The PDK used here is IHP SG13G2 with a modified .lib file: the timing, capacitance and power values were changed, while the .lef, .gds and wire RC files are unchanged. All results below are for the modified .lib, and differ from what the original PDK gives.

## src/rtl/dmem_arbiter.sv

```systemverilog
// Two-port round-robin arbiter with bounded bursts in front of a single-ported data memory.
// Optional port-1 atomic hold is compiled in with DMEM_ARB_LOCK_EN.
module dmem_arbiter #(
  parameter int MAX_BURST = 2,
  parameter int DEPTH     = 128
) (
  input  logic        clk,
  input  logic        rst,
  input  logic        req0,
  input  logic        req1,
  input  logic        we0,
  input  logic        we1,
  input  logic [31:0] addr0,
  input  logic [31:0] addr1,
  input  logic [31:0] wdata0,
  input  logic [31:0] wdata1,
  input  logic        lock1,
  output logic        gnt0,
  output logic        gnt1,
  output logic        rvalid0,
  output logic        rvalid1,
  output logic [31:0] rdata0,
  output logic [31:0] rdata1,
  output logic        err,
  output logic [31:0] mem_addr,
  output logic [31:0] mem_wdata,
  output logic        mem_read,
  output logic        mem_write,
  input  logic [31:0] mem_rdata
);

  localparam int              CW        = $clog2(MAX_BURST + 1);
  localparam logic [CW-1:0]   BURST_MAX = CW'(MAX_BURST);
  localparam logic [29:0]     DEPTH_W   = 30'(DEPTH);

  logic          last_gnt_q, last_gnt_d;
  logic [CW-1:0] burst_cnt_q, burst_cnt_d;
  logic          rvalid0_q, rvalid1_q, err_q;
  logic [31:0]   rdata0_q, rdata1_q;

  logic win1;
  logic grant;
  logic sel_we;
  logic in_range;
  logic lock_hold;

`ifdef DMEM_ARB_LOCK_EN
  assign lock_hold = lock1 & last_gnt_q;
`else
  logic unused_lock1;
  assign unused_lock1 = lock1;
  assign lock_hold    = 1'b0;
`endif

  // burst_cnt_q == 0 only right after reset: no burst is running, so the
  // reset value last_gnt_q = 1 hands the first contended grant to port 0.
  always_comb begin
    win1 = req1;
    if (req0 && req1) begin
      if (lock_hold) begin
        win1 = 1'b1;
      end else if (burst_cnt_q != '0 && burst_cnt_q < BURST_MAX) begin
        win1 = last_gnt_q;
      end else begin
        win1 = ~last_gnt_q;
      end
    end
  end

  always_comb begin
    grant     = (req0 | req1) & ~rst;
    gnt0      = grant & ~win1;
    gnt1      = grant & win1;
    mem_addr  = gnt1 ? addr1  : addr0;
    mem_wdata = gnt1 ? wdata1 : wdata0;
    sel_we    = gnt1 ? we1    : we0;
    in_range  = mem_addr[31:2] < DEPTH_W;
    mem_read  = grant & ~sel_we & in_range;
    mem_write = grant & sel_we & in_range;
  end

  always_comb begin
    last_gnt_d  = last_gnt_q;
    burst_cnt_d = burst_cnt_q;
    if (grant) begin
      if (win1 == last_gnt_q) begin
        if (burst_cnt_q != BURST_MAX) begin
          burst_cnt_d = burst_cnt_q + CW'(1);
        end
      end else begin
        last_gnt_d  = win1;
        burst_cnt_d = CW'(1);
      end
    end
  end

  always_ff @(posedge clk) begin
    if (rst) begin
      last_gnt_q  <= 1'b1;
      burst_cnt_q <= '0;
      rvalid0_q   <= 1'b0;
      rvalid1_q   <= 1'b0;
      rdata0_q    <= '0;
      rdata1_q    <= '0;
      err_q       <= 1'b0;
    end else begin
      last_gnt_q  <= last_gnt_d;
      burst_cnt_q <= burst_cnt_d;
      rvalid0_q   <= gnt0 & ~we0;
      rvalid1_q   <= gnt1 & ~we1;
      err_q       <= grant & ~in_range;
      if (gnt0 && !we0) begin
        rdata0_q <= in_range ? mem_rdata : '0;
      end
      if (gnt1 && !we1) begin
        rdata1_q <= in_range ? mem_rdata : '0;
      end
    end
  end

  assign rvalid0 = rvalid0_q;
  assign rvalid1 = rvalid1_q;
  assign rdata0  = rdata0_q;
  assign rdata1  = rdata1_q;
  assign err     = err_q;

endmodule

```

## config.mk

```make
export PLATFORM = ihp-sg13g2
export DESIGN_NAME = dmem_arbiter
export DESIGN_NICKNAME = d
export VERILOG_FILES = /design/src/rtl/dmem_arbiter.sv
export SDC_FILE = /design/constraint.sdc
export NUM_CORES = 1
export LEC_CHECK = 0
export ABC_AREA = 1
export BUFFER_PORTS_ARGS = -buffer_cell sg13g2_buf_1
export CAP_MARGIN = 20
export CORE_ASPECT_RATIO = 0.9
export CORE_MARGIN = 20
export CORE_UTILIZATION = 50
export CTS_CLUSTER_SIZE = 8
export DETAILED_ROUTE_END_ITERATION = 8
export HOLD_SLACK_MARGIN = 0.12
export LIB_FILES = /design/modified/sg13g2_stdcell_typ_1p20V_25C.lib
export PLACE_DENSITY = 0.88
export SLEW_MARGIN = 20
export SYNTH_ARGS = -nofsm -noshare
export SYNTH_HDL_FRONTEND = slang
export SYNTH_SLANG_ARGS = --single-unit
```

## constraint.sdc

```tcl
create_clock -name clk -period 2.5 [get_ports clk]
set_clock_uncertainty 0.1 [all_clocks]
set_input_delay 0.25 -clock clk [delete_from_list [all_inputs] [get_ports clk]]
set_output_delay 0.25 -clock clk [all_outputs]
set_load 0.02 [all_outputs]
```

## ihp-sg13g2_excerpts/config.mk

```make
# Some lines of ihp-sg13g2/config.mk
# A value set with ?= is a default, which the design's own settings replace.
export DONT_USE_CELLS += \
sg13g2_lgcp_1 \
sg13g2_sighold \
sg13g2_slgcp_1 \
sg13g2_dfrbp_2
export IO_PLACER_V ?= Metal2
export IO_PLACER_H ?= Metal3
export MIN_ROUTING_LAYER    ?= Metal2
export MAX_ROUTING_LAYER    ?= Metal5
```

## ihp-sg13g2_excerpts/tech.lef

```lef
# Some lines of ihp-sg13g2/lef/sg13g2_tech.lef
LAYER Metal1
  TYPE ROUTING ;
  DIRECTION HORIZONTAL ;
  PITCH 0.42 ;
  WIDTH 0.16 ;
END Metal1
LAYER Metal2
  TYPE ROUTING ;
  DIRECTION VERTICAL ;
  PITCH 0.48 ;
  WIDTH 0.20 ;
END Metal2
LAYER Metal3
  TYPE ROUTING ;
  DIRECTION HORIZONTAL ;
  PITCH 0.42 ;
  WIDTH 0.20 ;
END Metal3
LAYER Metal4
  TYPE ROUTING ;
  DIRECTION VERTICAL ;
  PITCH 0.48 ;
  WIDTH 0.20 ;
END Metal4
LAYER Metal5
  TYPE ROUTING ;
  DIRECTION HORIZONTAL ;
  PITCH 0.42 ;
  WIDTH 0.20 ;
END Metal5
# Some lines of ihp-sg13g2/lef/sg13g2_stdcell.lef
SITE CoreSite
  CLASS CORE ;
  SIZE 0.48 BY 3.78 ;
END CoreSite
```

## ihp-sg13g2_excerpts/setRC.tcl

```tcl
# Some lines of ihp-sg13g2/setRC.tcl
# kohm/um and pF/um, for estimates until the routed wires are extracted.
set_layer_rc -layer Metal2 -resistance 2.53519E-03 -capacitance 1.69121E-04
set_layer_rc -layer Metal3 -resistance 1.54329E-03 -capacitance 1.82832E-04
set_layer_rc -layer Metal4 -resistance 6.31424E-04 -capacitance 1.66454E-04
set_layer_rc -layer Metal5 -resistance 6.84051E-04 -capacitance 8.57431E-05
set_wire_rc -signal -resistance 2.07259E-03 -capacitance 1.73072E-04
set_wire_rc -clock -resistance 2.48603E-03 -capacitance 1.44812E-04
```

## ihp-sg13g2_excerpts/modified/cells.lib

```liberty
/* modified .lib (not the original values) */
/* Excerpt of the modified library that the flow read. Cells: for some kinds of gate, the type with
   the most total area after synthesis of run 1. Some cells of the worst setup path after synthesis
   of run 1 are included. Some of that path's arcs have their delay table, with only the index
   points near the path's slews and loads. Further tables are examples, with their first few index
   points only. Everything else is left out. */
/* /design/modified/sg13g2_stdcell_typ_1p20V_25C.lib (modified) */
library (sg13g2_stdcell_typ_1p20V_25C) {
  delay_model : table_lookup;
  capacitive_load_unit (1,pf);
  leakage_power_unit : "1pW";
  time_unit : "1ns";
  voltage_unit : "1V";
  nom_voltage : 1.2;
  power_lut_template (POWER_7x7ds1) {
    variable_1 : input_transition_time;
    variable_2 : total_output_net_capacitance;
  }
  lu_table_template (TIMING_DELAY_7x7ds1) {
    variable_1 : input_net_transition;
    variable_2 : total_output_net_capacitance;
  }
  power_lut_template (passive_POWER_7x1ds1) {
    variable_1 : input_transition_time;
  }
  cell (sg13g2_a21oi_1) {
    area : 9.072;
    cell_leakage_power : 77.8444;
    pin (Y) {
      direction : "output";
      function : "!((A1*A2)+B1)";
      timing () {
        related_pin : "A1";
        timing_sense : negative_unate;
        timing_type : combinational;
        cell_rise (TIMING_DELAY_7x7ds1) {
          index_1 ("0.0186, 0.0966");
          index_2 ("0.001, 0.0234");
          values ( \
            "0.03659, 0.139388", \
            "0.0566653, 0.164706" \
          );
        }
      }
    }
    pin (A1) {
      direction : "input";
      capacitance : 0.00385782;
    }
    pin (A2) {
      direction : "input";
      capacitance : 0.00390335;
    }
    pin (B1) {
      direction : "input";
      capacitance : 0.00368421;
    }
  }
  cell (sg13g2_buf_16) {
    area : 45.36;
    cell_leakage_power : 1066.75;
    pin (X) {
      direction : "output";
      function : "A";
      timing () {
        related_pin : "A";
        timing_sense : positive_unate;
        timing_type : combinational;
        cell_rise (TIMING_DELAY_7x7ds1) {
          index_1 ("0.0186, 0.0966, 0.174");
          index_2 ("0.001, 0.3744, 0.624");
          values ( \
            "0.064365, 0.149433, 0.200103", \
            "0.107651, 0.194092, 0.244656", \
            "0.13573, 0.224489, 0.274828" \
          );
        }
      }
    }
    pin (A) {
      direction : "input";
      capacitance : 0.0185844;
    }
  }
  cell (sg13g2_dfrbpq_1) {
    area : 48.9888;
    cell_leakage_power : 372.677;
    pin (Q) {
      direction : "output";
      function : "IQ";
      timing () {
        related_pin : "CLK";
        timing_sense : non_unate;
        timing_type : rising_edge;
        cell_rise (TIMING_DELAY_7x7ds1) {
          index_1 ("0.0186, 0.0966, 0.174");
          index_2 ("0.001, 0.0234, 0.039");
          values ( \
            "0.10004, 0.141796, 0.169518", \
            "0.124085, 0.166209, 0.194006", \
            "0.140513, 0.18256, 0.210349" \
          );
        }
      }
    }
    pin (CLK) {
      direction : "input";
      capacitance : 0.00312974;
      internal_power () {
        rise_power (passive_POWER_7x1ds1) {
          index_1 ("0.0186, 0.0966");
          values ( \
            "0.00762229, 0.00735574" \
          );
        }
      }
    }
    pin (D) {
      direction : "input";
      capacitance : 0.00160417;
    }
    pin (RESET_B) {
      direction : "input";
      capacitance : 0.00574793;
    }
    ff (IQ,IQN) {
      clear : "RESET_B'";
      clocked_on : "CLK";
      next_state : "D";
    }
  }
  cell (sg13g2_inv_1) {
    area : 5.4432;
    cell_leakage_power : 69.9336;
    pin (Y) {
      direction : "output";
      function : "!(A)";
    }
    pin (A) {
      direction : "input";
      capacitance : 0.00237998;
    }
  }
  cell (sg13g2_inv_4) {
    area : 10.8864;
    pin (Y) {
      direction : "output";
      function : "!(A)";
      timing () {
        related_pin : "A";
        timing_sense : negative_unate;
        timing_type : combinational;
        cell_rise (TIMING_DELAY_7x7ds1) {
          index_1 ("0.0186, 0.0966");
          index_2 ("0.001, 0.0936, 0.156");
          values ( \
            "0.0121983, 0.061619, 0.0933057", \
            "0.0226782, 0.0925815, 0.125494" \
          );
        }
      }
    }
    pin (A) {
      direction : "input";
      capacitance : 0.00931351;
    }
  }
  cell (sg13g2_mux2_1) {
    area : 18.144;
    cell_leakage_power : 172.437;
    pin (X) {
      direction : "output";
      function : "(!S*A0)+(S*A1)";
      timing () {
        related_pin : "A0";
        timing_sense : positive_unate;
        timing_type : combinational;
        cell_rise (TIMING_DELAY_7x7ds1) {
          index_1 ("0.0186, 0.0966, 0.174");
          index_2 ("0.001, 0.0234, 0.039");
          values ( \
            "0.0707639, 0.134018, 0.173778", \
            "0.102573, 0.166126, 0.205972", \
            "0.12422, 0.188572, 0.228546" \
          );
        }
      }
      internal_power () {
        related_pin : "S";
        rise_power (POWER_7x7ds1) {
          index_1 ("0.0186, 0.0966, 0.174");
          index_2 ("0.001, 0.0234, 0.039");
          values ( \
            "0.0061722, 0.00643101, 0.00644971", \
            "0.00611009, 0.00635578, 0.00639549", \
            "0.00608888, 0.00628642, 0.0063283" \
          );
        }
      }
    }
    pin (A0) {
      direction : "input";
      capacitance : 0.0025303;
    }
    pin (A1) {
      direction : "input";
      capacitance : 0.002625;
    }
    pin (S) {
      direction : "input";
      capacitance : 0.00459578;
    }
  }
  cell (sg13g2_nand2_1) {
    area : 7.2576;
    pin (Y) {
      direction : "output";
      function : "!(A*B)";
      timing () {
        related_pin : "A";
        timing_sense : negative_unate;
        timing_type : combinational;
        cell_rise (TIMING_DELAY_7x7ds1) {
          index_1 ("0.0186, 0.0966");
          index_2 ("0.001, 0.0234, 0.039");
          values ( \
            "0.0168113, 0.0642766, 0.096271", \
            "0.0323421, 0.0958396, 0.128975" \
          );
        }
      }
      timing () {
        related_pin : "B";
        timing_sense : negative_unate;
        timing_type : combinational;
        cell_fall (TIMING_DELAY_7x7ds1) {
          index_1 ("0.0186, 0.0966");
          index_2 ("0.001, 0.0234, 0.039");
          values ( \
            "0.0259451, 0.0948495, 0.141976", \
            "0.0441739, 0.122144, 0.169851" \
          );
        }
      }
    }
    pin (A) {
      direction : "input";
      capacitance : 0.00265506;
    }
    pin (B) {
      direction : "input";
      capacitance : 0.00273987;
    }
  }
  cell (sg13g2_nand3_1) {
    area : 9.072;
    cell_leakage_power : 98.5188;
    pin (Y) {
      direction : "output";
      function : "!(A*B*C)";
    }
    pin (A) {
      direction : "input";
      capacitance : 0.00264939;
    }
    pin (B) {
      direction : "input";
      capacitance : 0.00276873;
    }
    pin (C) {
      direction : "input";
      capacitance : 0.00274084;
    }
  }
  cell (sg13g2_nor2_2) {
    area : 10.8864;
    cell_leakage_power : 119.42;
    pin (Y) {
      direction : "output";
      function : "!(A+B)";
      timing () {
        related_pin : "A";
        timing_sense : negative_unate;
        timing_type : combinational;
        cell_rise (TIMING_DELAY_7x7ds1) {
          index_1 ("0.0186, 0.0966");
          index_2 ("0.001, 0.0234, 0.039");
          values ( \
            "0.0417583, 0.112575, 0.160654", \
            "0.0664918, 0.145112, 0.194034" \
          );
        }
      }
    }
    pin (A) {
      direction : "input";
      capacitance : 0.00493282;
    }
    pin (B) {
      direction : "input";
      capacitance : 0.00476367;
    }
  }
  cell (sg13g2_o21ai_1) {
    area : 9.072;
    cell_leakage_power : 97.5128;
    pin (Y) {
      direction : "output";
      function : "!((A1+A2)*B1)";
      timing () {
        related_pin : "A1";
        timing_sense : negative_unate;
        timing_type : combinational;
        cell_rise (TIMING_DELAY_7x7ds1) {
          index_1 ("0.0186, 0.0966, 0.174");
          index_2 ("0.001, 0.0234");
          values ( \
            "0.0447838, 0.14983", \
            "0.0638834, 0.171541", \
            "0.0763023, 0.190123" \
          );
        }
      }
      internal_power () {
        related_pin : "B1";
        rise_power (POWER_7x7ds1) {
          index_1 ("0.0186, 0.0966, 0.174");
          index_2 ("0.001, 0.0234, 0.039");
          values ( \
            "0.0012946, 0.00168719, 0.00168136", \
            "0.00117737, 0.00150676, 0.00153655", \
            "0.00129071, 0.00139619, 0.00150042" \
          );
        }
      }
    }
    pin (A1) {
      direction : "input";
      capacitance : 0.00289953;
    }
    pin (A2) {
      direction : "input";
      capacitance : 0.00287292;
    }
    pin (B1) {
      direction : "input";
      capacitance : 0.00276028;
    }
  }
  cell (sg13g2_tiehi) {
    area : 7.2576;
    cell_leakage_power : 39.4849;
    pin (L_HI) {
      direction : "output";
      function : "1";
    }
  }
  cell (sg13g2_xnor2_1) {
    area : 14.5152;
    cell_leakage_power : 196.715;
    pin (Y) {
      direction : "output";
      function : "!(A^B)";
      timing () {
        related_pin : "A";
        timing_sense : non_unate;
        timing_type : combinational;
        cell_rise (TIMING_DELAY_7x7ds1) {
          index_1 ("0.0186, 0.0966");
          index_2 ("0.001, 0.0234");
          values ( \
            "0.055484, 0.190143", \
            "0.0835766, 0.222955" \
          );
        }
      }
    }
    pin (A) {
      direction : "input";
      capacitance : 0.00674615;
    }
    pin (B) {
      direction : "input";
      capacitance : 0.00610597;
    }
  }
}
```

Results with the modified .lib:
Word-level counts from Yosys, hierarchy flattened

Index checks and enable logic that the tools add are counted.

$lt $le $gt $ge: 2
Bitwise gates (word level): 19
Reductions and logical operators: 9
Equal/unequal tests: 3
Multiplexer cells: 8
Add/sub/neg operators: 1

Operators by type and width:

| kind                                                                  | number |
|---|---|
| 32-bit 2-to-1 mux                                                     | 3 |
| 30-bit by 8-bit < comparator with 1-bit output, second input constant | 1 |
| 1-bit AND                                                             | 10 |
| 1-bit NOT                                                             | 8 |
| 1-bit logical AND                                                     | 4 |
| 2-bit 2-to-1 mux                                                      | 2 |
| 2-bit AND reduction                                                   | 2 |
| 1-bit 2-to-1 mux                                                      | 3 |
| 2-bit by 1-bit adder with 2-bit output, second input constant         | 1 |
| 1-bit logical NOT                                                     | 2 |
| 2-bit < comparator, second input constant                             | 1 |
| 2-bit by 1-bit != test with 1-bit output, second input constant       | 1 |
| 2-bit != test, second input constant                                  | 1 |
| 2-bit nonzero test                                                    | 1 |
| 1-bit == test                                                         | 1 |
| 1-bit bitwise OR                                                      | 1 |

Output and inout bits: 135
Register bits: 70
Bits of input ports: 167
Word-level logic and storage cells: 49

Depth between registers and ports, before layout

Gate-level depths: netlist of run 1.

Word-level depth: 9
Gate-level depth with buffers: 20
Mapped depth without buffers: 15

Least setup slack after synthesis of run 1

OpenSTA, ideal clock, no wires.

Path type: input -> output
From: input port req0
To: output port mem_read
Arrival: 1.211 ns
Cell stages on the path: 16
Path buffers: 4
Required time: 2.150 ns
Slack: 0.939 ns
Cell sequence: nand3_1 -> buf_8 -> nand3_1 -> buf_8 -> buf_16 -> buf_16 -> nand2b_1 -> nand2_1 -> nand2_1 -> nor2_2 -> nand3_1 -> inv_4 -> nand2_1 -> inv_1 -> nand3b_1 -> inv_1

Word-level cells in the longest chain between the ends: 7
Elaborated cells between the ends (all ways): 11

Ends and longest elaborated chain:

| item                                                                                                   | RTL line | source |
|---|---|---|
| start: declaration                                                                                     | 9        | `input logic req0,` |
| parallel branches: the longest is 6 deep, another holds 30-bit by 8-bit < comparator with 1-bit output | -        |  |
| 1-bit AND (*)                                                                                          | 78       | `mem_read = grant & ~sel_we & in_range;` |
| end: declaration                                                                                       | 27       | `output logic mem_read,` |

Every way passes the cells marked *.

Worst setup path after layout of run 1

From: input port rst
To: register rdata1_q[31], in the netlist rdata1[31]

Word-level cells in the longest chain between the ends: 6
Elaborated cells between the ends (all ways): 7

Ends and longest elaborated chain:

| item                                           | RTL line | source |
|---|---|---|
| start: declaration                             | 8        | `input logic rst,` |
| 1-bit NOT                                      | 71       | `grant = (req0 \| req1) & ~rst;` |
| 1-bit AND                                      | 71       |  |
| 1-bit AND                                      | 73       | `gnt1 = grant & win1;` |
| 32-bit 2-to-1 mux                              | 74       | `mem_addr = gnt1 ? addr1 : addr0;` |
| 30-bit by 8-bit < comparator with 1-bit output | 77       | `in_range = mem_addr[31:2] < DEPTH_W;` |
| 32-bit 2-to-1 mux                              | 116      | `rdata1_q <= in_range ? mem_rdata : '0;` |
| end signal: assignment                         | 116      |  |
| end: declaration                               | 39       | `logic [31:0] rdata0_q, rdata1_q;` |

Parallel ways exist; a longest one is shown, timed or not.
A chain may end at the register's enable or synchronous reset.

Cells and area after synthesis of run 1, for the excerpt's cell types

Cells by type:

| cell type        | number | total area (um2) |
|---|---|---|
| dfrbpq_1         | 70     | 3429.2 |
| mux2_1           | 41     | 743.9 |
| o21ai_1          | 78     | 707.6 |
| nand3_1          | 71     | 644.1 |
| nand2_1          | 74     | 537.1 |
| inv_1            | 98     | 533.4 |
| buf_16           | 7      | 317.5 |
| nor2_2           | 4      | 43.5 |
| inv_4            | 2      | 21.8 |
| xnor2_1          | 1      | 14.5 |
| a21oi_1          | 1      | 9.1 |
| tiehi            | 1      | 7.3 |
| other types (10) | 133    | 1300.9 |
| all cells        | 581    | 8310.0 |

Cell delays on the worst setup path before layout of run 1

OpenSTA, ideal clock, no wires.

Path type: input -> output
Arrival at the input port: 0.2500 ns

Arc by arc:

| cell type | pins   | edge in and out | slew at the input (ns) | load capacitance (pF) | cell delay (ns) | arrival at the output (ns) |
|---|---|---|---|---|---|---|
| nand3_1   | C -> Y | rise -> fall    | 0.0000                 | 0.0092                | 0.0740          | 0.3240 |
| buf_8     | A -> X | fall -> fall    | 0.0732                 | 0.0185                | 0.1096          | 0.4336 |
| nand3_1   | A -> Y | fall -> rise    | 0.0280                 | 0.0095                | 0.0396          | 0.4732 |
| buf_8     | A -> X | rise -> rise    | 0.0444                 | 0.0407                | 0.0966          | 0.5698 |
| buf_16    | A -> X | rise -> rise    | 0.0398                 | 0.0443                | 0.0860          | 0.6558 |
| buf_16    | A -> X | rise -> rise    | 0.0298                 | 0.0291                | 0.0770          | 0.7328 |
| nand2b_1  | B -> Y | rise -> fall    | 0.0250                 | 0.0026                | 0.0345          | 0.7674 |
| nand2_1   | A -> Y | fall -> rise    | 0.0230                 | 0.0053                | 0.0269          | 0.7943 |
| nand2_1   | B -> Y | rise -> fall    | 0.0311                 | 0.0050                | 0.0414          | 0.8356 |
| nor2_2    | A -> Y | fall -> rise    | 0.0315                 | 0.0027                | 0.0513          | 0.8869 |
| nand3_1   | A -> Y | rise -> fall    | 0.0342                 | 0.0092                | 0.0736          | 0.9605 |
| inv_4     | A -> Y | fall -> rise    | 0.0742                 | 0.0652                | 0.0641          | 1.0246 |
| nand2_1   | B -> Y | rise -> fall    | 0.0586                 | 0.0050                | 0.0483          | 1.0728 |
| inv_1     | A -> Y | fall -> rise    | 0.0327                 | 0.0055                | 0.0276          | 1.1005 |
| nand3b_1  | B -> Y | rise -> fall    | 0.0242                 | 0.0023                | 0.0490          | 1.1494 |
| inv_1     | A -> Y | fall -> rise    | 0.0368                 | 0.0200                | 0.0615          | 1.2109 |

Arrival: 1.2109 ns
Required time: 2.1500 ns
Slack: 0.9391 ns

Results with the modified .lib:
==> results.yml, run 1 <==
cts:
  cts_buffers: 17
  insertion_delay_ns: 0.39
  cts_root_buffer: "buf_4"
  clk_pin_slew_ns: 0.04
  ctsLongestPathBuffers: 2
  cts.sinks: 70
  cts-htree-levels: 4
  cts_tree: "built"
global_route:
  grt_max_degree: 17
  antenna_found_initial: 0
  grt_pass1_vias: 5285
  grt-ovfl-total: 0
  grt_first_pass_wirelength_mm: 41.01
  track_usage: 0.1298
floorplanning:
  chipHeight_um: 162.3
  io_pins: 302
  fp-row-count: 31
  coreArea_um2: 15860
  dieArea_um2: 28550
  die_w_um: 175.9
  taps: 0
  start_util: 0.5239
synth:
  synth_area_um2: 8310
  ys_types: 22
  synth_warnings: 1
  yosys-top-cells-area: "dfrbpq_1, mux2_1, o21ai_1, nand3_1, nand2_1"
  synth_top_area_cell: "dfrbpq_1"
  yosysSeqAreaShare: 0.4127
  synth_top_area_frac: 0.4127
  syn_avg_cell_area_um2: 14.30
  ys_ff_latch: 70
  syn_inst: 581
sta:
  min_period_ns: 2.394
  fin_crit_sh: 0.9577
  hold_viol: 0
  timing.hold.ws_ns: 0.1413
  tightest_slew_ns: 0.2295
  fmax_mhz: 417.7
  drv_fanout: 1
  setup_viol: 0
  layout_setup_ws_ns: 0.1058
  tns_ns: 0
  maxSlewHeadroom: 0.9085
  drv_slew: 0
  rsz0062_at_grt: "false"
placed_design:
  post-place-ws_ns: 0.3718
  dp.final_hpwl_mm: 21.64
  placed_cells: 967
  postPlaceCellArea_um2: 10740
  routabilityCongestion: 0.7601
  port_buffers: 300
job:
  maxCapViolCount: 0
route:
  firstDrtPassIters: 5
  drt_iter0_drc: 343
  drt_wl_total_mm: 28.37
  drc: 0
  wl_metal2_mm: 14.59
  wl_metal4_mm: 1.575
  drt.antenna.violating_nets: 0
  vias_per_cell: 5.159
  vias: 5572
  post_drt_wl_per_cell_um: 26.27
  wl_metal3_mm: 12.21
power_and_ir_drop:
  peakVddDrop_mv: 3.760
  power_per_cell_area_nw_per_um2: 189.7
  power.leakage_nw: 228.7
critical_path:
  critical_path_class: "primary input to register"
  slowest_delay_ns: 0.45
  cpMostUsedCell: "nand3_1"
  required_ns: 2.72
  end_kind: "register"
  arrival_ns: 2.61
  cp-start-kind: "primary input"
  crit_fanout: 8
  cp_cell_sequence: "buf_1, dlygate4sd3_1, inv_2, nand3_1, buf_8, buf_1, o21ai_1, nand2_1, nor2_2, nand3_1, inv_4, buf_2, buf_2, nand3_1, o21ai_1, dlygate4sd3_1"
  critPathSlowestCell: "dlygate4sd3_1"
finish:
  fin_nets: 1239
  drive_gt1_frac: 0.09630
  syn_to_final_growth_pct: 51.48
  final_cell_area_um2: 12590
  instances_no_fill: 1080
  antennaDiodeCount: 0
hold_path:
  hp-class: "register to register"
outcome:
  violations: "max-fanout violations"
  status: "finished with violations"
[metal layers]
layer / global-route usage / vias to the layer above / part of all wire
Metal5: 0 / - / 0
Metal4: 0.007681 / 0 / 0.056
Metal3: 0.1934 / 266 / 0.43
Metal2: 0.3369 / 2500 / 0.51
Metal1: - / 2806 / -
[final timing paths]
path	startpoint	end	slack (ns)	cells after the start
worst max-delay path	rst	rdata1[31]$_SDFFE_PP0P_	0.11	16
worst min-delay path	burst_cnt_q[1]$_SDFFE_PP0P_	burst_cnt_q[1]$_SDFFE_PP0P_	0.14	4
worst max register to register	burst_cnt_q[1]$_SDFFE_PP0P_	rdata1[31]$_SDFFE_PP0P_	0.22	19
worst min register to register	burst_cnt_q[1]$_SDFFE_PP0P_	burst_cnt_q[1]$_SDFFE_PP0P_	0.14	4
[logic make-up after synthesis]
| group | share of synthesized area |
|---|---|
| flip-flops | 0.4127 |
| AND/OR/NAND/NOR | 0.2310 |
| buffers and inverters | 0.1779 |
| AO/OA/AOI/OAI | 0.08624 |
| multiplexers | 0.08952 |
| other | 0.0008734 |
| XOR/XNOR | 0.001747 |
[Yosys cell counts]
| master | count |
|---|---|
| a21oi_1 | 1 |
| buf_1 | 19 |
| buf_16 | 7 |
| buf_2 | 8 |
| buf_4 | 2 |
| buf_8 | 6 |
| dfrbpq_1 | 70 |
| inv_1 | 98 |
| inv_2 | 31 |
| inv_4 | 2 |
| mux2_1 | 41 |
| nand2_1 | 74 |
| nand2_2 | 30 |
| nand2b_1 | 20 |
| nand3_1 | 71 |
| nand3b_1 | 1 |
| nand4_1 | 15 |
| nor2_2 | 4 |
| nor4_1 | 1 |
| o21ai_1 | 78 |
| tiehi | 1 |
| xnor2_1 | 1 |
[critical path, delay by kind of cell]
family	cells	cell delay [ns]
simple gates	5	0.49
compound gates	2	0.17
buf+inv	9	1.70
[layout by cell type (no fill, tap or decap), drive strengths merged]
cell type / synthesis / routed
a21oi: 1 / 1
nand2: 104 / 104
nand2b: 20 / 20
xnor2: 1 / 1
dfrbpq: 70 / 70
nand3: 71 / 71
tiehi: 1 / 70
nand3b: 1 / 1
inv: 131 / 131
o21ai: 78 / 78
dlygate4sd3: 0 / 80
mux2: 41 / 41
nor4: 1 / 1
nand4: 15 / 15
buf: 42 / 392
nor2: 4 / 4
[layout make-up]
type,instances,area (um2)
fill,661,3273
timing repair buffer,445,3993
sequential,70,3429
multi-input combinational,337,3395
clock buffer,27,482.6
inverter,131,780.2
tie,70,508.0
[per-stage QoR]
step                utilization  total power, W
finish                   0.7936        0.002389
global route             0.7936        0.002487
CTS                      0.7900        0.002381
detailed placement       0.6772        0.001494
global placement         0.6772        0.001483
floorplan                     -        0.001352
[registers in the layout, summed over array words and instances (netlist names)]
name,count
err,1
rvalid1,1
rdata1,32
last_gnt_q,1
rdata0,32
burst_cnt_q,2
rvalid0,1
[repair_timing]
action                     CTS  global route
hold endpoints to repair    69             0
hold buffers                80             0
resized for setup            0             6
setup buffers                0             6
setup endpoints to repair    0            43
[power by group]
part	switching, W	total (W)	internal (W)
logic	0.000276	0.000452	0.000176
registers	0.0000116	0.00108	0.00107
clock network	0.000354	0.000854	0.000499
total	0.000642	0.00239	0.00175
Note: power is estimated with default switching activity, not from simulation.
==> run 2: changes to the inputs <==
--- a/config.mk
+++ b/config.mk
@@ -10,12 +10,12 @@
 export CAP_MARGIN = 20
 export CORE_ASPECT_RATIO = 0.9
 export CORE_MARGIN = 20
-export CORE_UTILIZATION = 50
+export CORE_UTILIZATION = 47
 export CTS_CLUSTER_SIZE = 8
 export DETAILED_ROUTE_END_ITERATION = 8
 export HOLD_SLACK_MARGIN = 0.12
 export LIB_FILES = /design/modified/sg13g2_stdcell_typ_1p20V_25C.lib
-export PLACE_DENSITY = 0.88
+export PLACE_DENSITY = 0.83
 export SLEW_MARGIN = 20
 export SYNTH_ARGS = -nofsm -noshare
 export SYNTH_HDL_FRONTEND = slang
==> constraint.sdc (replaced) <==
create_clock -name clk -period 2.55 [get_ports clk]
set_clock_uncertainty 0.1 [all_clocks]
set_input_delay 0.255 -clock clk [delete_from_list [all_inputs] [get_ports clk]]
set_output_delay 0.255 -clock clk [all_outputs]
set_load 0.02 [all_outputs]
Results with the modified .lib:
==> run 2 against run 1 <==
Critical path type is now register to output pin. Flip-flop and latch count unchanged. Setup slack improved by 0.096 ns. Non-clock buffer count decreased by 18. First-iteration DRC count decreased by 18%. Final area increased by 0.63%. Core utilization decreased by 4.4 points. Clock-buffer cell count unchanged. Via count decreased by 6.4%. Global-route usage decreased by 1.2 points. The run still ends with max-fanout violations unresolved. Combinational power decreased by 5.8%. Sequential power about the same. Die area increased by 4.9%.
==> results.yml, run 2 (synthesis gave the netlist of run 1 again) <==
critical_path:
  end_kind: "output pin"
  required_ns: 2.19
  crit_fanout: 8
  critPathSlowestCell: "buf_1"
  arrival_ns: 1.99
  reg2reg_from: "burst_cnt_q[1]$_SDFFE_PP0P_"
  cpMostUsedCell: "buf_1"
  startpoint: "burst_cnt_q[1]$_SDFFE_PP0P_"
  cp-start-kind: "register"
  reg2regPathDepth: 18
  slowest_delay_ns: 0.26
  critical_path_class: "register to output pin"
  cp_cell_sequence: "inv_4, nand2_1, nand2_1, nand3_1, nand3_1, buf_1, buf_1, buf_1, buf_1, mux2_1, buf_1"
cts:
  postCtsSetupBuffers: 0
  cts.sinks: 70
  insertion_delay_ns: 0.35
  ctsLongestPathBuffers: 2
  clk_pin_slew_ns: 0.03
  cts-htree-levels: 4
  cts_tree: "built"
  cts_buffers: 17
  cts_root_buffer: "buf_8"
global_route:
  track_usage: 0.1178
  grt_max_degree: 17
  grt_pass1_vias: 5238
  grt-ovfl-total: 0
  grt_first_pass_wirelength_mm: 39.58
  antenna_found_initial: 0
sta:
  tightest_slew_ns: 0.2287
  tns_ns: 0
  min_period_ns: 2.349
  drv_fanout: 1
  fin_crit_sh: 0.9210
  hold_viol: 0
  setup_viol: 0
  rsz0062_at_grt: "false"
  fmax_mhz: 425.8
  maxSlewHeadroom: 0.9088
  drv_slew: 0
placed_design:
  dp.final_hpwl_mm: 21.30
  port_buffers: 300
  placed_cells: 968
  routabilityCongestion: 0.7666
route:
  firstDrtPassIters: 5
  post_drt_wl_per_cell_um: 24.96
  wl_metal2_mm: 13.53
  vias_per_cell: 4.913
  drt_wl_total_mm: 26.51
  top_layer: "Metal4"
  drc: 0
  drt.antenna.violating_nets: 0
  wl_metal4_um: 888
  vias: 5218
  wl_metal3_mm: 12.09
  drt_iter0_drc: 282
floorplanning:
  fp-row-count: 32
  io_pins: 302
  coreArea_um2: 16900
  die_w_um: 180.2
  chipHeight_um: 166.1
  dieArea_um2: 29930
  taps: 0
  start_util: 0.4918
finish:
  fin_nets: 1221
  layout_commonest_cell: "buf_1"
  drive_gt1_frac: 0.09322
  syn_to_final_growth_pct: 52.44
  final_cell_mix: "buf_1, inv_1, o21ai_1"
  instances_no_fill: 1062
  antennaDiodeCount: 0
hold_path:
  hold_depth: 2
  hp-start: "rdata1[16]$_SDFFE_PP0P_"
  hp-class: "register to register"
power_and_ir_drop:
  power_per_cell_area_nw_per_um2: 223.1
  power.leakage_nw: 267.9
  peakVddDrop_mv: 4.727
outcome:
  violations: "max-fanout violations"
  status: "finished with violations"
job:
  maxCapViolCount: 0
-- run 2: stage by stage --
step	total power [W]	cell area (um2)	setup slack [ns]	utilization	hold slack [ns]
after floorplan	0.001325	8811	0.9791	-	0.1075
after global placement	0.001449	10730	0.3834	0.6350	0.07777
after detailed placement	0.001459	10730	0.3724	0.6350	0.07931
after CTS	0.002838	12660	0.1646	0.7495	0.1356
after global routing	0.002931	12670	0.01742	0.7498	0.1428
final	0.002827	12670	0.2014	0.7498	0.1317
-- run 2: where the power goes --
group / switching [W] / internal (W) / total (W)
logic: 0.000259 / 0.000166 / 0.000426
registers: 0.0000109 / 0.00105 / 0.00106
clock network: 0.000431 / 0.000907 / 0.00134
-- run 2: what timing repair did --
item                       CTS  global route
resized for setup            0             3
hold endpoints to repair    67             0
hold buffers                67             0
setup endpoints to repair    0             7
-- run 2: worst max-delay path: cells and delay by family (launching register included) --
| family | cells | cell delay, ns |
|---|---|---|
| buffers and inverters | 6 | 1.01 |
| flip-flops | 1 | 0.12 |
| multiplexers | 1 | 0.19 |
| AND/OR/NAND/NOR | 4 | 0.32 |
-- run 2: worst paths after layout --
path              slack, ns                      end
setup / recovery       0.20              mem_addr[8]
hold / removal         0.13  rdata1[16]$_SDFFE_PP0P_
setup reg to reg       0.22  rdata1[20]$_SDFFE_PP0P_
hold reg to reg        0.13  rdata1[16]$_SDFFE_PP0P_
-- run 2: final cells by class --
| type | count | area [um2] |
|---|---|---|
| Timing Repair Buffer | 427 | 3716 |
| Tie cell | 70 | 508.0 |
| Sequential cell | 70 | 3429 |
| Inverter | 131 | 780.2 |
| Fill cell | 769 | 4228 |
| Clock buffer | 27 | 840.1 |
| Multi-Input combinational cell | 337 | 3395 |
-- run 2: per-layer routing --
layer   up-vias  GRT usage
Metal5        -          0
Metal4        0   0.001192
Metal3      137     0.1899
Metal2     2315     0.2921
Metal1     2766          -
==> run 3: changes to the inputs <==
--- a/config.mk
+++ b/config.mk
@@ -16,6 +16,7 @@
 export HOLD_SLACK_MARGIN = 0.12
 export LIB_FILES = /design/modified/sg13g2_stdcell_typ_1p20V_25C.lib
 export PLACE_DENSITY = 0.83
+export REMOVE_ABC_BUFFERS = 1
 export SLEW_MARGIN = 20
 export SYNTH_ARGS = -nofsm -noshare
 export SYNTH_HDL_FRONTEND = slang
Results with the modified .lib:
==> run 3 against run 2 <==
The flow still finishes with violations (max-fanout violations). Sequential power barely moved. Sequential share of layout area down 0.17 points. First-iteration DRC count up 38%. Total power is essentially flat. Die area stayed put. Register-to-register slack worse by 0.03 ns. Fmax decreased by 0.42%. Non-clock buffer count increased by 9. Critical path type is now register to register.
==> results.yml, run 3 (synthesis gave the netlist of run 1 again) <==
outcome:
  status: "finished with violations"
  violations: "max-fanout violations"
power_and_ir_drop:
  power.leakage_nw: 263.4
  combPwrFrac: 0.153
  p_switching_w: 0.0006980
  power_per_cell_area_nw_per_um2: 221.6
  finalPower_w: 0.002825
  p_sw_frac: 0.2471
  p_int_w: 0.002126
  seq_power_share: 0.376
  clkPwrFrac: 0.470
  peakVddDrop_mv: 4.832
sta:
  hold_viol: 0
  rsz0062_at_grt: "false"
  maxSlewHeadroom: 0.9026
  fin_crit_sh: 0.9249
  drv_fanout: 1
  drv_slew: 0
  tightest_slew_ns: 0.2443
  fmax_mhz: 424.0
  min_period_ns: 2.359
  timing.hold.ws_ns: 0.1443
  setup_viol: 0
cts:
  insertion_delay_ns: 0.35
  clk_pin_slew_ns: 0.03
  cts_tree: "built"
  cts_root_buffer: "buf_8"
  cts-htree-levels: 4
  cts_buffers: 17
  ctsLongestPathBuffers: 2
  cts.sinks: 70
critical_path:
  reg2reg_from: "burst_cnt_q[0]$_SDFFE_PP0P_"
  required_ns: 2.73
  critical_path_class: "register to register"
  crit_fanout: 8
  cp-start-kind: "register"
  end_kind: "register"
  arrival_ns: 2.54
  startpoint: "burst_cnt_q[0]$_SDFFE_PP0P_"
route:
  firstDrtPassIters: 5
  post_drt_wl_per_cell_um: 25.83
  drt.antenna.violating_nets: 0
  drc: 0
  drt_iter0_drc: 388
  drt_wl_total_mm: 27.66
  vias_per_cell: 4.994
  vias: 5349
finish:
  nFillCells: 792
  layout_commonest_cell: "buf_1"
  instances_no_fill: 1071
  antennaDiodeCount: 0
  drive_gt1_frac: 0.09244
  fin_nets: 1230
  final_cell_mix: "buf_1, inv_1, o21ai_1"
  syn_to_final_growth_pct: 53.41
  final_cell_area_um2: 12750
placed_design:
  placed_cells: 973
  routabilityCongestion: 0.7809
  port_buffers: 300
  postPlaceCellArea_um2: 10770
  dp.final_hpwl_mm: 22.18
floorplanning:
  die_w_um: 180.2
  chipHeight_um: 166.1
  fp-row-count: 32
  taps: 0
  io_pins: 302
  coreArea_um2: 16900
  dieArea_um2: 29930
  start_util: 0.4918
hold_path:
  hp-class: "register to register"
  hp-start: "burst_cnt_q[1]$_SDFFE_PP0P_"
global_route:
  grt_max_degree: 17
  track_usage: 0.1228
  grt_first_pass_wirelength_mm: 40.47
  grt_pass1_vias: 5222
  antenna_found_initial: 0
  grt-ovfl-total: 0
job:
  maxCapViolCount: 0
[run 3: cell count changes in the layout (fill, tap and decap cells not counted), sizes merged]
cell         previous run  this run
buf                   387       395
dlygate4sd3            67        68
[run 3: timing repair]
action / 4_1_cts / 5_1_grt
hold buffers: 68 / 0
endpoints found under the setup margin: 0 / 10
endpoints found under the hold margin: 67 / 0
resized for setup: 0 / 2
setup buffers: 0 / 3
[run 3: worst paths after layout]
kind | end | depth (start not counted) | slack (ns)
setup / recovery | rdata1[20]$_SDFFE_PP0P_ | 17 | 0.19
hold / removal | burst_cnt_q[1]$_SDFFE_PP0P_ | 4 | 0.14
setup reg to reg | rdata1[20]$_SDFFE_PP0P_ | 17 | 0.19
hold reg to reg | burst_cnt_q[1]$_SDFFE_PP0P_ | 4 | 0.14
[run 3: worst max-delay path, cell delays in order, from the launching register on]
cell and delay [ns]:
dfrbpq_1 0.13, nand2_1 0.04, nand2_1 0.02, nand3_1 0.15
nand3_1 0.13, buf_1 0.19, buf_1 0.17, nand2b_1 0.06
o21ai_1 0.04, nand2_1 0.05, nor2_2 0.05, nand2_1 0.05
nor2_2 0.13, buf_4 0.18, buf_2 0.16, nand3_1 0.11
o21ai_1 0.08, dlygate4sd3_1 0.43
[run 3: layout make-up]
cell class	instances	area (um2)	area share
flip-flops and latches	70	3429	0.2690
multi-input cells	337	3395	0.2663
inverters	131	780.2	0.06120
tie cells	70	508.0	0.03985
clock buffers	27	840.1	0.06590
repair buffers	436	3796	0.2978
[run 3: power by group through the flow]
stage | combinational, W | clock (W) | sequential, W
6_report | 0.000433 | 0.00133 | 0.00106
5_1_grt | 0.000474 | 0.00139 | 0.00106
4_1_cts | 0.000425 | 0.00134 | 0.00106
3_5_place_dp | 0.000392 | 0 | 0.00107
3_3_place_gp | 0.000385 | 0 | 0.00107
2_1_floorplan | 0.000214 | 0 | 0.00109
[run 3: routing by layer]
metal / vias up / global-route usage / wire length (um)
Metal5: - / 0.004850 / 280
Metal4: 14 / 0.008793 / 1369
Metal3: 206 / 0.2010 / 13280
Metal2: 2344 / 0.2864 / 12730
Metal1: 2785 / - / -
[run 3: per-stage QoR]
step	setup slack (ns)	setup TNS [ns]	util
final	0.1914	0	0.7545
after floorplan	-0.9033	-35.32	-
after global routing	0.008734	0	0.7545
after detailed placement	0.3634	0	0.6374
after global placement	0.4284	0	0.6374
after CTS	0.1131	0	0.7528
